--- src/rtl/hc85_seq_cmp_pkg.sv ---
// Shared types and helpers for the sequential magnitude comparator.
// Contents:
//   state_t      - controller states (IDLE, CMP)
//   res_t        - 3-bit result {gt, lt, eq} driven onto QAGB/QASB/QAEB
//   calc_nslice  - number of slices for a given operand/slice width
//   cascade_res  - maps the cascade inputs to the all-slices-equal result
package hc85_pkg;

    typedef enum logic {
        IDLE = 1'b0,
        CMP  = 1'b1
    } state_t;

    typedef struct packed {
        logic gt;
        logic lt;
        logic eq;
    } res_t;

    localparam res_t RES_GT   = 3'b100;
    localparam res_t RES_LT   = 3'b010;
    localparam res_t RES_EQ   = 3'b001;
    localparam res_t RES_NONE = 3'b000;
    localparam res_t RES_BOTH = 3'b110;

    function automatic int calc_nslice(input int width, input int slice);
        return width / slice;
    endfunction

    // IAEB dominates; otherwise the two magnitude cascade inputs pass through
    // inverted-for-both-high / both-set-for-both-low, like the original part.
    function automatic res_t cascade_res(input logic iagb, input logic iasb,
                                         input logic iaeb);
        res_t r;
        if (iaeb) begin
            r = RES_EQ;
        end else begin
            case ({iagb, iasb})
                2'b10:   r = RES_GT;
                2'b01:   r = RES_LT;
                2'b11:   r = RES_NONE;
                default: r = RES_BOTH;
            endcase
        end
        return r;
    endfunction

endpackage

--- src/rtl/hc85_seq_cmp_if.sv ---
// Request/result bundle for hc85_seq_cmp.
// master: drives START, SGN, A, B, IAGB, IASB, IAEB; observes BUSY, DONE, Q*.
// slave : the comparator side of the same signals.
interface hc85_seq_cmp_if #(
    parameter int WIDTH = 16
);
    logic             START;
    logic             SGN;
    logic [WIDTH-1:0] A;
    logic [WIDTH-1:0] B;
    logic             IAGB;
    logic             IASB;
    logic             IAEB;
    logic             BUSY;
    logic             DONE;
    logic             QAGB;
    logic             QASB;
    logic             QAEB;

    modport master (
        output START, SGN, A, B, IAGB, IASB, IAEB,
        input  BUSY, DONE, QAGB, QASB, QAEB
    );

    modport slave (
        input  START, SGN, A, B, IAGB, IASB, IAEB,
        output BUSY, DONE, QAGB, QASB, QAEB
    );
endinterface

--- src/rtl/hc85_slice_cmp.sv ---
// Combinational unsigned compare of one SLICE-bit slice.
// Ports: a, b (slice operands) -> gt, lt, eq (exactly one high).
module hc85_slice_cmp #(
    parameter int SLICE = 4
) (
    input  logic [SLICE-1:0] a,
    input  logic [SLICE-1:0] b,
    output logic             gt,
    output logic             lt,
    output logic             eq
);
    assign gt = (a > b);
    assign lt = (a < b);
    assign eq = (a == b);
endmodule

--- src/rtl/hc85_seq_cmp.sv ---
// Sequential WIDTH-bit magnitude comparator, one SLICE-bit slice per clock,
// MSB slice first, stopping at the first unequal slice. Falls back to the
// 74HC85 cascade inputs when every slice is equal. Optional signed mode.
// Ports:
//   CLK  - rising-edge clock
//   RSTN - asynchronous active-low reset
//   bus  - slave side of hc85_seq_cmp_if (START/SGN/A/B/I* in,
//          BUSY/DONE/QAGB/QASB/QAEB out)
module hc85_seq_cmp
    import hc85_pkg::*;
#(
    parameter int WIDTH = 16,
    parameter int SLICE = 4
) (
    input  logic             CLK,
    input  logic             RSTN,
    hc85_seq_cmp_if.slave    bus
);
    localparam int NSLICE = calc_nslice(WIDTH, SLICE);
    localparam int IDXW   = (NSLICE > 1) ? $clog2(NSLICE) : 1;
    localparam logic [IDXW-1:0]  TOP_IDX  = IDXW'(NSLICE - 1);
    localparam logic [WIDTH-1:0] MSB_MASK = WIDTH'(1) << (WIDTH - 1);

    state_t           state_reg, state_next;
    logic [IDXW-1:0]  idx_reg, idx_next;
    logic [WIDTH-1:0] a_reg, b_reg;
    res_t             casc_reg;
    res_t             res_reg, res_next;
    logic             done_reg, done_next;
    logic             load;

    logic [SLICE-1:0] a_slices [NSLICE];
    logic [SLICE-1:0] b_slices [NSLICE];
    logic             s_gt, s_lt, s_eq;

    genvar gi;
    generate
        for (gi = 0; gi < NSLICE; gi++) begin : g_slices
            assign a_slices[gi] = a_reg[gi*SLICE +: SLICE];
            assign b_slices[gi] = b_reg[gi*SLICE +: SLICE];
        end
    endgenerate

    hc85_slice_cmp #(.SLICE(SLICE)) u_slice (
        .a  (a_slices[idx_reg]),
        .b  (b_slices[idx_reg]),
        .gt (s_gt),
        .lt (s_lt),
        .eq (s_eq)
    );

    always_comb begin
        state_next = state_reg;
        idx_next   = idx_reg;
        res_next   = res_reg;
        done_next  = 1'b0;
        load       = 1'b0;
        case (state_reg)
            IDLE: begin
                if (bus.START) begin
                    load       = 1'b1;
                    idx_next   = TOP_IDX;
                    state_next = CMP;
                end
            end
            CMP: begin
                if (!s_eq) begin
                    res_next   = {s_gt, s_lt, 1'b0};
                    done_next  = 1'b1;
                    state_next = IDLE;
                end else if (idx_reg == '0) begin
                    res_next   = casc_reg;
                    done_next  = 1'b1;
                    state_next = IDLE;
                end else begin
                    idx_next = idx_reg - 1'b1;
                end
            end
            default: state_next = IDLE;
        endcase
    end

    always_ff @(posedge CLK or negedge RSTN) begin
        if (!RSTN) begin
            state_reg <= IDLE;
            idx_reg   <= '0;
            a_reg     <= '0;
            b_reg     <= '0;
            casc_reg  <= RES_NONE;
            res_reg   <= RES_NONE;
            done_reg  <= 1'b0;
        end else begin
            state_reg <= state_next;
            idx_reg   <= idx_next;
            res_reg   <= res_next;
            done_reg  <= done_next;
            if (load) begin
                // Flipping both sign bits turns a two's-complement compare
                // into an unsigned one, so only the top slice is affected.
                a_reg    <= bus.SGN ? (bus.A ^ MSB_MASK) : bus.A;
                b_reg    <= bus.SGN ? (bus.B ^ MSB_MASK) : bus.B;
                casc_reg <= cascade_res(bus.IAGB, bus.IASB, bus.IAEB);
            end
        end
    end

    assign bus.BUSY = (state_reg == CMP);
    assign bus.DONE = done_reg;
    assign bus.QAGB = res_reg.gt;
    assign bus.QASB = res_reg.lt;
    assign bus.QAEB = res_reg.eq;

endmodule

--- src/flat_wrapper.sv ---
// flat-port wrapper written by rule: the top's interface ports become plain ports
module hc85_seq_cmp_flat import hc85_pkg::*;
#(
    parameter int WIDTH = 16,
    parameter int SLICE = 4
)
  (CLK, RSTN, bus_START, bus_SGN, bus_A, bus_B, bus_IAGB, bus_IASB, bus_IAEB, bus_BUSY, bus_DONE, bus_QAGB, bus_QASB, bus_QAEB);
  hc85_seq_cmp_if #(.WIDTH(WIDTH)) bus_i ();
  input  logic CLK;
  input  logic RSTN;
  input wire logic [$bits(bus_i.START)-1:0] bus_START;
  input wire logic [$bits(bus_i.SGN)-1:0] bus_SGN;
  input wire logic [$bits(bus_i.A)-1:0] bus_A;
  input wire logic [$bits(bus_i.B)-1:0] bus_B;
  input wire logic [$bits(bus_i.IAGB)-1:0] bus_IAGB;
  input wire logic [$bits(bus_i.IASB)-1:0] bus_IASB;
  input wire logic [$bits(bus_i.IAEB)-1:0] bus_IAEB;
  output wire logic [$bits(bus_i.BUSY)-1:0] bus_BUSY;
  output wire logic [$bits(bus_i.DONE)-1:0] bus_DONE;
  output wire logic [$bits(bus_i.QAGB)-1:0] bus_QAGB;
  output wire logic [$bits(bus_i.QASB)-1:0] bus_QASB;
  output wire logic [$bits(bus_i.QAEB)-1:0] bus_QAEB;
  assign bus_i.START = bus_START;
  assign bus_i.SGN = bus_SGN;
  assign bus_i.A = bus_A;
  assign bus_i.B = bus_B;
  assign bus_i.IAGB = bus_IAGB;
  assign bus_i.IASB = bus_IASB;
  assign bus_i.IAEB = bus_IAEB;
  assign bus_BUSY = bus_i.BUSY;
  assign bus_DONE = bus_i.DONE;
  assign bus_QAGB = bus_i.QAGB;
  assign bus_QASB = bus_i.QASB;
  assign bus_QAEB = bus_i.QAEB;
  hc85_seq_cmp #(.WIDTH(WIDTH), .SLICE(SLICE)) u_core (.CLK(CLK), .RSTN(RSTN), .bus(bus_i));
endmodule
--- config.mk ---
export PLATFORM = asap7
export DESIGN_NAME = hc85_seq_cmp_flat
export DESIGN_NICKNAME = d
export VERILOG_FILES = /design/src/rtl/hc85_seq_cmp_pkg.sv /design/src/rtl/hc85_seq_cmp_if.sv /design/src/rtl/hc85_slice_cmp.sv /design/src/rtl/hc85_seq_cmp.sv /design/src/flat_wrapper.sv
export SDC_FILE = /design/constraint.sdc
export NUM_CORES = 1
export LEC_CHECK = 0
export ABC_AREA = 1
export BUFFER_PORTS_ARGS = -buffer_cell BUFx2_ASAP7_75t_R
export CORE_MARGIN = 1
export CORE_UTILIZATION = 50
export CORNER = WC
export DETAILED_ROUTE_END_ITERATION = 10
export PLACE_DENSITY_LB_ADDON = 0.3
export SLEW_MARGIN = 20
export SYNTH_ARGS = -nofsm -noshare
export SYNTH_HDL_FRONTEND = slang
export SYNTH_HIERARCHICAL = 1
export SYNTH_MINIMUM_KEEP_SIZE = 0
export SYNTH_SLANG_ARGS = --single-unit
--- constraint.sdc ---
# times in ps, capacitances in fF
create_clock -name CLK -period 1350 [get_ports CLK]
set_input_delay 67.5 -clock CLK [delete_from_list [all_inputs] [get_ports CLK]]
set_output_delay 67.5 -clock CLK [all_outputs]
set_load 0.5 [all_outputs]
==> metrics.md, run 1 <==
| Metric | Value |
|---|---|
| Number of levels in the clock H-tree | 2 |
| Post-synthesis cell area | 33.4 um^2 |
| Power density over the cells | 3740 mW/mm^2 |
| Clock tree sinks | 42 |
| Overall power consumption | 0.149 mW |
| DRC violations left | 0 |
| Number of cells in the design after placement | 365 |
| Largest vdd supply drop | 1.07 mV |
| RePlAce Congestion | 0.538 |
| Critical path data arrival time | 777 ps |
| Clock latency of the later-clocked register in the worst-skew pair | 78 ps |
| Worst Tran Pin Value | 206 ps |
| Final number of setup-violating endpoints | 0 |
| Pin count of the biggest net entering global routing | 31 |
| Port bufs | 43 |
| Worst-path fanout max | 12 |
| Number of DRC markers after the initial detailed-route iteration | 49 |
| Worst slack, placed | 636 ps |
| Horizontal die dimension | 10.2 um |
| Max frequency | 1370 MHz |
| Remaining global-route overflow | 0 |
| Average size of a mapped cell | 0.143 um^2 |
| Average detailed-routed wire length per instance | 1.45 um |
| Outcome | completed |
| Area enclosed by the die boundary | 104 um^2 |
| Gates resized, CTS repair | 0 |
| Clock-pin slew on the worst setup and hold paths | 53 ps |
| Fraction of final layout cells with drive strength greater than 1 | 27.5% |
| Num ports | 44 |
| Number of nets still failing antenna checks after routing | 0 |
| Non-filler instance count after layout | 374 |
| Number of instances in the synthesized netlist | 233 |
| Root buffer cell | BUFx2_ASAP7_75t_R |
| Post-DR vias/cell | 5.79 |
| Sum of net half-perimeters after detailed placement | 432 um |
| Max-slew violation count | 0 |
| Origin of the critical flop-to-flop path | u_core/idx_reg[1] |
| Cell types occupying the most area after synthesis | DFFASRHQNx1_ASAP7_75t_R, AO21x1_ASAP7_75t_R, NOR2x1_ASAP7_75t_R |
| Post-CTS setup buffer count | 0 |
| Worst setup path category | flop to flop |
| Critical path endpoint category | flop |
| Depth of the worst register-to-register path | 11 |
| Worst Hold Path Cells | 2 |
| TritonCTS Buffers | 5 |
| Critical Path Source Type | flop |
| Core Rows | 29 |
| Startpoint of the worst setup timing path | u_core/idx_reg[1] |
| Setup repair after global routing missed its margin | no |
| Vias in the first global route | 2,216 |
| Area share of the largest cell type after synthesis | 47.6% |
| Initial DRT Pass Iterations | 3 |
| Accumulated negative setup slack | 0 ps |
| Wire length of the first global-routing pass | 949 um |
| Die Span Y | 10.2 um |
| Fill cell count | 377 |
| Routed length on M3 | 264 um |
| Core ar. | 63.4 um^2 |
| M2 layer wirelength in the final routing | 197 um |
| Leakage power | 330 nW |
| Crit share post-route | 53.9% |
| Crit path required time | 1400 ps |
| Final setup skew | 8.42 ps |
| Buffers from clock root to sink, at most | 2 |
| All-Layer GR Usage | 7.20% |
| Hold Crit Start | bus_A[10] |
| Starting density of the core | 52.7% |
| Via count | 2,164 |
| Minimum setup slack in the final design | 623 ps |
| Number of warnings reported in the yosys synthesis log | 34 |
| Wire length on M4 | 54 um |
| Number of distinct library cell variants in the gate-level netlist after synthesis | 27 |
| Count of antenna diodes in the layout | 0 |
| Synthesis-to-layout area growth | 18.9% |
| Min-Delay Path Class | input port to flop |
| Number of endpoints with negative hold slack in the final report | 0 |
| Clock tree from TritonCTS | built |
| Post-layout minimum cycle time | 727 ps |
| Register area share after synthesis | 47.6% |
| Worst relative slew slack | 35.8% |
| Flops & latches, synth | 42 |
| Layout Nets | 356 |
| Max-cap check violation count | 0 |
| Final wirelength | 543 um |
| Cell type with the largest total area after synthesis | DFFASRHQNx1_ASAP7_75t_R |
[cells in the mapped netlist (all sizes together)]
library cell  instances
OAI22                 2
NAND3                 2
XNOR2                 1
OAI21                11
TIEHI                 1
NOR2                 22
DFFASRHQN            42
OR2                   2
INV                  35
AOI21                 8
AOI211                1
AND2                  8
AOI22                 8
AND3                 17
BUF                  13
XOR2                  4
NAND2                13
AO21                 36
OA21                  7
[cell type report]
cell class                      count  area [um^2]  share of cell area [%]
Clock buffer                        6        0.539                    1.36
Inverter                           35         1.56                    3.93
Multi-Input combinational cell    142         14.6                    36.8
Sequential cell                    42         15.9                    40.1
Tap cell                           58         1.69                    4.26
Tie cell                           42         1.84                    4.62
Timing Repair Buffer               49         3.57                    8.99
[cells by family after synthesis]
logic type | after synthesis | share of synthesized area, %
flip-flops | 42 | 47.6
AO/OA/AOI/OAI | 73 | 23.4
buffers and inverters | 48 | 8.50
XOR/XNOR | 5 | 2.49
AND/OR/NAND/NOR | 64 | 17.9
other | 1 | 0.131
[worst max-delay path, cell delays in order, from the launching register on]
cell	delay, ps
DFFASRHQNx1_ASAP7_75t_R	179
INVx1_ASAP7_75t_R	54
NOR2x1_ASAP7_75t_R	74
AOI22x1_ASAP7_75t_R	49
OAI21x1_ASAP7_75t_R	41
XOR2x1_ASAP7_75t_R	54
NOR2x1_ASAP7_75t_R	29
INVx1_ASAP7_75t_R	24
NOR2x2_ASAP7_75t_R	50
AOI21x1_ASAP7_75t_R	65
OR2x2_ASAP7_75t_R	57
NAND2x2_ASAP7_75t_R	18
[layout by cell type (no fill, tap or decap), drive strengths merged, types with 11 or more instances in the layout]
| cell type | instances |
|---|---|
| AND3 | 17 |
| AO21 | 36 |
| BUF | 55 |
| DFFASRHQN | 42 |
| INV | 35 |
| NAND2 | 13 |
| NOR2 | 22 |
| OAI21 | 11 |
| TIEHI | 42 |
[repair_timing]
item | CTS | global route
endpoints found under the setup margin | 0 | 0
endpoints found under the hold margin | 22 | 0
hold buffers | 3 | 0
[path summary, 6_finish.rpt]
check / end / slack [ps]
hold / removal: u_core/a_reg[10] / 9
max in group asynchronous: u_core/b_reg[6] / 1177
min in group asynchronous: u_core/b_reg[8] / 19
setup / recovery: u_core/bus.QAEB / 623
setup reg to reg: u_core/bus.QAEB / 623
hold reg to reg: u_core/casc_reg[1] / 82
[power by group]
group          switching (mW)  internal, mW  leakage (nW)
combinational          0.0445        0.0361           221
clock                 0.00811       0.00493          8.02
sequential            0.00776        0.0469           101
[per-layer routing]
layer  GRT usage, %  vias up  part of all wire (%)
M7                0        -                     0
M5             2.77        0                   5.0
M6                0        0                     0
M2             15.4     1142                    36
M4             2.74       29                   9.9
M3             14.5      120                    49
M1                -      873                     -
[through the flow]
| step | util [%] | cell area (um^2) | hold slack, ps |
|---|---|---|---|
| 2_1_floorplan | - | 35.2 | 39.3 |
| 3_3_place_gp | 61.5 | 39.0 | 83.2 |
| 3_5_place_dp | 61.5 | 39.0 | 83.4 |
| 4_1_cts | 62.7 | 39.7 | 7.62 |
| 5_1_grt | 62.7 | 39.7 | 2.47 |
| 6_report | 62.7 | 39.7 | 9.37 |
Power figures use the tool's default switching activity.
==> inputs of run 2 (changes only) <==
- clock period: 1350 -> 590 ps (I/O delays scaled with it)
==> run 2 against run 1 <==
  * Total power grew 150%
  * Critical path depth rose by 1
  * Routed wire length increased by 12%
  * Critical endpoint is now u_core/idx_reg[1]
  * Largest power group unchanged
==> metrics.md, run 2 (synthesis results as in run 1) <==
| Metric | Value |
|---|---|
| Average detailed-routed wire length per instance | 1.38 um (was 1.45 um) |
| Number of endpoints with negative hold slack in the final report | 0 (unchanged) |
| Worst relative slew slack | 45.2% (was 35.8%) |
| Root buffer cell | BUFx2_ASAP7_75t_R (unchanged) |
| Worst path max stage delay | 131 ps (was 179 ps) |
| All-Layer GR Usage | 7.75% (was 7.20%) |
| Remaining global-route overflow | 0 (unchanged) |
| Most used cells in the layout excluding fill and tap cells | BUFx2_ASAP7_75t_R, DFFASRHQNx1_ASAP7_75t_R, TIEHIx1_ASAP7_75t_R (unchanged) |
| Layout Nets | 422 (was 356) |
| Power density over the cells | 8180 mW/mm^2 (was 3740 mW/mm^2) |
| RePlAce Congestion | 0.540 (was 0.538) |
| Port bufs | 43 (unchanged) |
| Crit path required time | 652 ps (was 1400 ps) |
| Max-slew violation count | 0 (unchanged) |
| Fraction of final layout cells with drive strength greater than 1 | 41.1% (was 27.5%) |
| Worst-path fanout max | 8 (was 12) |
| Startpoint of the worst setup timing path | u_core/idx_reg[0] (was u_core/idx_reg[1]) |
| Max-cap check violation count | 0 (unchanged) |
| Post-layout minimum cycle time | 562 ps (was 727 ps) |
| Cell family with the largest share of critical-path delay | simple AND/OR/NAND/NOR gates (unchanged) |
| Fill cell count | 327 (was 377) |
| Count of antenna diodes in the layout | 0 (unchanged) |
| Buffers from clock root to sink, at most | 2 (unchanged) |
| M4 layer usage reported by global route | 2.82% (was 2.74%) |
| CP max stage cell | DFFASRHQNx1_ASAP7_75t_R (unchanged) |
| Largest vdd supply drop | 2.49 mV (was 1.07 mV) |
| Crit share post-route | 95.3% (was 53.9%) |
| Register cell area after layout | 15.9 um^2 (unchanged) |
| Initial DRT Pass Iterations | 2 (was 3) |
| Critical path data arrival time | 624 ps (was 777 ps) |
| Critical Path Source Type | flop (unchanged) |
| Min-Delay Path Class | input port to async pin (was input port to flop) |
| Clock-pin slew on the worst setup and hold paths | 61 ps (was 53 ps) |
| M3 demand-to-capacity share in global routing | 15.5% (was 14.5%) |
| Worst setup path category | flop to flop (unchanged) |
| Sum of net half-perimeters after detailed placement | 431 um (was 432 um) |
| Most used routing layer | M2 (unchanged) |
| Number of nets still failing antenna checks after routing | 0 (unchanged) |
| Final Instance Area | 45.0 um^2 (was 39.7 um^2) |
| Outcome | completed (unchanged) |
| Final number of setup-violating endpoints | 0 (unchanged) |
| Leakage power | 418 nW (was 330 nW) |
| Starting density of the core | 52.7% (unchanged) |
| Wire length of the first global-routing pass | 1020 um (was 949 um) |
| Clock tree sinks | 42 (unchanged) |
| DRC violations left | 0 (unchanged) |
| Num ports | 44 (unchanged) |
| Critical path cell sequence | BUFx3, NOR2x2, BUFx2, AOI22x1, OAI21x1, XNOR2x2, NAND3x1, NOR2x2, BUFx2, AOI21x1, NOR2x1, NOR2x1 (was INVx1, NOR2x1, AOI22x1, OAI21x1, XOR2x1, NOR2x1, INVx1, NOR2x2, AOI21x1, OR2x2, NAND2x2) |
| Multi-input combinational cell area | 14.7 um^2 (was 14.6 um^2) |
| Origin of the critical flop-to-flop path | u_core/idx_reg[0] (was u_core/idx_reg[1]) |
| Horizontal die dimension | 10.2 um (unchanged) |
| Number of DRC markers after the initial detailed-route iteration | 61 (was 49) |
| Vias in the first global route | 2,459 (was 2,216) |
| Max frequency | 1780 MHz (was 1370 MHz) |
| Clock latency of the later-clocked register in the worst-skew pair | 81 ps (was 78 ps) |
| Most common library cell in the layout ignoring fill and taps | BUFx2_ASAP7_75t_R (unchanged) |
| GRT M2 Usage | 16.9% (was 15.4%) |
| Die Span Y | 10.2 um (unchanged) |
| Critical path endpoint category | flop (unchanged) |
| Accumulated negative setup slack | 0 ps (unchanged) |
| TritonCTS Buffers | 5 (unchanged) |
| Post-DR vias/cell | 5.73 (was 5.79) |
| Area enclosed by the die boundary | 104 um^2 (unchanged) |
| Final wirelength | 608 um (was 543 um) |
| Synthesis-to-layout area growth | 34.6% (was 18.9%) |
| Core ar. | 63.4 um^2 (unchanged) |
| Pin count of the biggest net entering global routing | 30 (was 31) |
| Worst Tran Pin Value | 175 ps (was 206 ps) |
| Cell area reported after detailed placement | 39.4 um^2 (was 39.0 um^2) |
| Via count | 2,532 (was 2,164) |
| Core Rows | 29 (unchanged) |
| CP Buf/Inv Count | 3 (was 2) |
| Number of levels in the clock H-tree | 2 (unchanged) |
| Clock tree from TritonCTS | built (unchanged) |
| Final setup skew | 9.35 ps (was 8.42 ps) |
run 2: cell count changes in the layout (fill, tap and decap cells not counted), moves of 2 or more:
cell / before / now
BUFx10_ASAP7_75t_R: 0 / 2
INVx1_ASAP7_75t_R: 34 / 32
INVx3_ASAP7_75t_R: 1 / 3
BUFx2_ASAP7_75t_R: 54 / 117
BUFx3_ASAP7_75t_R: 0 / 3
run 2: path summary, 6_finish.rpt:
kind	to	slack, ps	cells past startpoint
max	u_core/idx_reg[1]	28	12
min	u_core/b_reg[8]	3	3
max reg2reg	u_core/idx_reg[1]	28	12
min reg2reg	u_core/b_reg[9]	100	2
max in group asynchronous	u_core/b_reg[7]	534	3
min in group CLK	u_core/casc_reg[0]	5	3
run 2: layout make-up:
| type | count | area share [%] |
|---|---|---|
| clock buffer | 7 | 1.72 |
| timing repair buffer | 115 | 18.7 |
| sequential | 42 | 35.4 |
| tie | 42 | 4.08 |
| inverter | 35 | 3.56 |
| tap | 58 | 3.76 |
| clock inverter | 1 | 0.162 |
| multi-input combinational | 142 | 32.6 |
run 2: worst min-delay path: stages:
cell	delay, ps
BUFx2_ASAP7_75t_R	19
BUFx2_ASAP7_75t_R	26
BUFx2_ASAP7_75t_R	70
run 2: power by group:
| part | switching (mW) | total [mW] | internal [mW] | leakage (nW) |
|---|---|---|---|---|
| logic | 0.110 | 0.206 | 0.0961 | 303 |
| clock network | 0.0209 | 0.0394 | 0.0185 | 14.3 |
| registers | 0.0154 | 0.123 | 0.107 | 101 |
| total | 0.146 | 0.368 | 0.222 | 418 |
run 2: timing repair:
item	4_1_cts	5_1_grt
setup buffers	3	8
hold endpoints to repair	52	2
gates resized for setup	1	3
hold buffers	51	2
endpoints found under the setup margin	3	4
pin swaps	1	4
run 2: through the flow:
stage	utilization (%)	hold slack, ps	total power [mW]	setup slack [ps]	std cells
2_1_floorplan	-	1.25	0.296	3.68	274
3_3_place_gp	62.1	44.9	0.312	1.01	370
3_5_place_dp	62.1	46.2	0.314	-11.5	370
4_1_cts	69.7	0.483	0.361	7.57	432
5_1_grt	71.0	0.112	0.385	-1.45	442
6_report	71.0	3.29	0.368	27.9	442
run 2: per-layer routing:
layer | share of wire, % | wire length [um] | vias up
M2 | 34 | 207 | 1346
M1 | - | - | 1007
M4 | 11 | 64 | 31
M7 | 0 | 0 | -
M6 | 0 | 0 | 0
M5 | 5.3 | 32 | 0
M3 | 50 | 304 | 148
==> inputs of run 3 (changes only) <==
- CAP_MARGIN: not set -> 10
- CORE_UTILIZATION: 50 -> 30
- TNS_END_PERCENT: not set -> 100
==> run 3 against run 2 <==
  * Sequential power about the same
  * Register-to-register slack got worse by 9.7 ps
  * First-iteration DRC count decreased by 51%
  * Final cell count increased by 1.1%
  * Die area increased by 52%
  * Sequential cell count unchanged
  * Cell area decreased by 1.1%
  * Via count decreased by 5.0%
  * Combinational power decreased by 5%
==> metrics.md, run 3 (synthesis results as in run 1) <==
| Metric | Value |
|---|---|
| Outcome | completed (unchanged) |
| Number of endpoints with negative hold slack in the final report | 0 (unchanged) |
| Cell family with the largest share of critical-path delay | flip-flops (was simple AND/OR/NAND/NOR gates) |
| Clock tree from TritonCTS | built (unchanged) |
| Critical path endpoint category | flop (unchanged) |
| Num ports | 44 (unchanged) |
| Power density over the cells | 8030 mW/mm^2 (was 8180 mW/mm^2) |
| Area enclosed by the die boundary | 158 um^2 (was 104 um^2) |
| Min-Delay Path Class | input port to async pin (unchanged) |
| Core Rows | 38 (was 29) |
| Post-DR vias/cell | 5.38 (was 5.73) |
| Wire length of the first global-routing pass | 1050 um (was 1020 um) |
| Count of antenna diodes in the layout | 0 (unchanged) |
| Max-slew violation count | 0 (unchanged) |
| Number of nets still failing antenna checks after routing | 0 (unchanged) |
| Largest vdd supply drop | 2.31 mV (was 2.49 mV) |
| Setup repair after global routing missed its margin | no |
| Vias in the first global route | 2,402 (was 2,459) |
| Initial DRT Pass Iterations | 4 (was 2) |
| Worst-path fanout max | 9 (was 8) |
| Remaining global-route overflow | 0 (unchanged) |
| Final Instance Area | 44.5 um^2 (was 45.0 um^2) |
| Most used cells in the layout excluding fill and tap cells | BUFx2_ASAP7_75t_R, DFFASRHQNx1_ASAP7_75t_R, TIEHIx1_ASAP7_75t_R (unchanged) |
| Pin count of the biggest net entering global routing | 24 (was 30) |
| Die Span Y | 12.6 um (was 10.2 um) |
| All-Layer GR Usage | 5.01% (was 7.75%) |
| Layout Nets | 409 (was 422) |
| RePlAce Congestion | 0.570 (was 0.540) |
| Origin of the critical flop-to-flop path | u_core/idx_reg[0] (unchanged) |
| Buffers from clock root to sink, at most | 2 (unchanged) |
| Worst relative slew slack | 54.5% (was 45.2%) |
| Worst path max stage delay | 127 ps (was 131 ps) |
| Critical path cell sequence | BUFx2, AND2x2, AO21x1, OAI21x1, XNOR2x2, NAND3x1, NOR2x2, BUFx3, NOR2x2, NOR2x1, AO21x1, AOI21x1 (was BUFx3, NOR2x2, BUFx2, AOI22x1, OAI21x1, XNOR2x2, NAND3x1, NOR2x2, BUFx2, AOI21x1, NOR2x1, NOR2x1) |
| Fraction of final layout cells with drive strength greater than 1 | 38.8% (was 41.1%) |
| Critical path data arrival time | 630 ps (was 624 ps) |
| Final number of setup-violating endpoints | 0 (unchanged) |
| Port bufs | 43 (unchanged) |
| Final setup skew | 8.93 ps (was 9.35 ps) |
| Minimum setup slack in the final design | 18.2 ps (was 27.9 ps) |
| Accumulated negative setup slack | 0 ps (unchanged) |
| Root buffer cell | BUFx2_ASAP7_75t_R (unchanged) |
| Max-cap check violation count | 0 (unchanged) |
| Final wirelength | 622 um (was 608 um) |
| Via count | 2,406 (was 2,532) |
| Non-filler instance count after layout | 447 (was 442) |
| TritonCTS Buffers | 5 (unchanged) |
| Clock tree sinks | 42 (unchanged) |
| Worst slack, placed | 11.0 ps (was -11.5 ps) |
| Startpoint of the worst setup timing path | u_core/idx_reg[0] (unchanged) |
| Crit share post-route | 96.9% (was 95.3%) |
| Max frequency | 1750 MHz (was 1780 MHz) |
| Critical Path Source Type | flop (unchanged) |
| Cell area reported after detailed placement | 39.8 um^2 (was 39.4 um^2) |
| Sum of net half-perimeters after detailed placement | 481 um (was 431 um) |
| Horizontal die dimension | 12.6 um (was 10.2 um) |
| Starting density of the core | 30.9% (was 52.7%) |
| Average detailed-routed wire length per instance | 1.39 um (was 1.38 um) |
| Synthesis-to-layout area growth | 33.1% (was 34.6%) |
| Post-layout minimum cycle time | 572 ps (was 562 ps) |
| CP max stage cell | DFFASRHQNx1_ASAP7_75t_R (unchanged) |
| Core ar. | 108 um^2 (was 63.4 um^2) |
| Final core utilization | 41.2% (was 71.0%) |
| CP Buf/Inv Count | 2 (was 3) |
| Crit path required time | 648 ps (was 652 ps) |
| Number of levels in the clock H-tree | 2 (unchanged) |
| Fill cell count | 588 (was 327) |
| Number of DRC markers after the initial detailed-route iteration | 30 (was 61) |
| Worst Tran Pin Value | 146 ps (was 175 ps) |
| Leakage power | 393 nW (was 418 nW) |
| DRC violations left | 0 (unchanged) |
| Most common library cell in the layout ignoring fill and taps | BUFx2_ASAP7_75t_R (unchanged) |
| Clock latency of the later-clocked register in the worst-skew pair | 79 ps (was 81 ps) |
| Clock-pin slew on the worst setup and hold paths | 61 ps (about the same) |
| Worst setup path category | flop to flop (unchanged) |
| Number of cells in the design after placement | 387 (was 370) |
## run 3: cell types whose count changed in the layout (fill, tap and decap cells not counted)
cell                delta
BUFx8_ASAP7_75t_R      +1
BUFx2_ASAP7_75t_R     -10
BUFx3_ASAP7_75t_R      -2
BUFx10_ASAP7_75t_R     -1
INVx1_ASAP7_75t_R      +1
INVx3_ASAP7_75t_R      -2
## run 3: layout make-up
type                            count  area [um^2]  share of cell area, %
Clock buffer                        8        0.816                   1.83
Inverter                           35         1.57                   3.54
Multi-Input combinational cell    142         14.7                   33.0
Sequential cell                    42         15.9                   35.8
Tap cell                           76         2.22                   4.98
Tie cell                           42         1.84                   4.13
Timing Repair Buffer              102         7.45                   16.7
## run 3: path summary, 6_finish.rpt
kind	end	slack [ps]	depth (start not counted)
min in group CLK	u_core/casc_reg[0]	8	3
worst min-delay path	u_core/a_reg[1]	4	3
max in group asynchronous	u_core/a_reg[9]	533	3
worst max register to register	u_core/bus.QAGB	18	12
worst max-delay path	u_core/bus.QAGB	18	12
worst min register to register	u_core/b_reg[9]	99	2
## run 3: worst min-delay path, stage by stage
cell	delay, ps
BUFx2_ASAP7_75t_R	19
BUFx2_ASAP7_75t_R	26
BUFx2_ASAP7_75t_R	70
## run 3: stage by stage
stage | hold WS (ps) | power, mW
floorplan | 1.25 | 0.296
global placement | 46.2 | 0.314
detailed placement | 47.0 | 0.316
CTS | 5.70 | 0.358
global route | 1.71 | 0.373
finish | 3.58 | 0.357
## run 3: metal layers
layer / global-route usage [%] / up-vias / routed length [um]
M1: - / 981 / -
M2: 11.5 / 1314 / 261
M3: 9.50 / 83 / 293
M4: 1.68 / 28 / 36
M5: 1.98 / 0 / 30
M6: 0 / 0 / 0
M7: 0 / - / 0
## run 3: report_power, final
group,internal [mW],switching [mW]
Sequential,0.107,0.0150
Combinational,0.0890,0.107
Clock,0.0181,0.0206
## run 3: repair_timing
action,CTS,global route
setup buffers,0,1
gates resized for setup,0,1
hold buffers,51,0
setup endpoints to repair,0,4
hold endpoints to repair,52,0
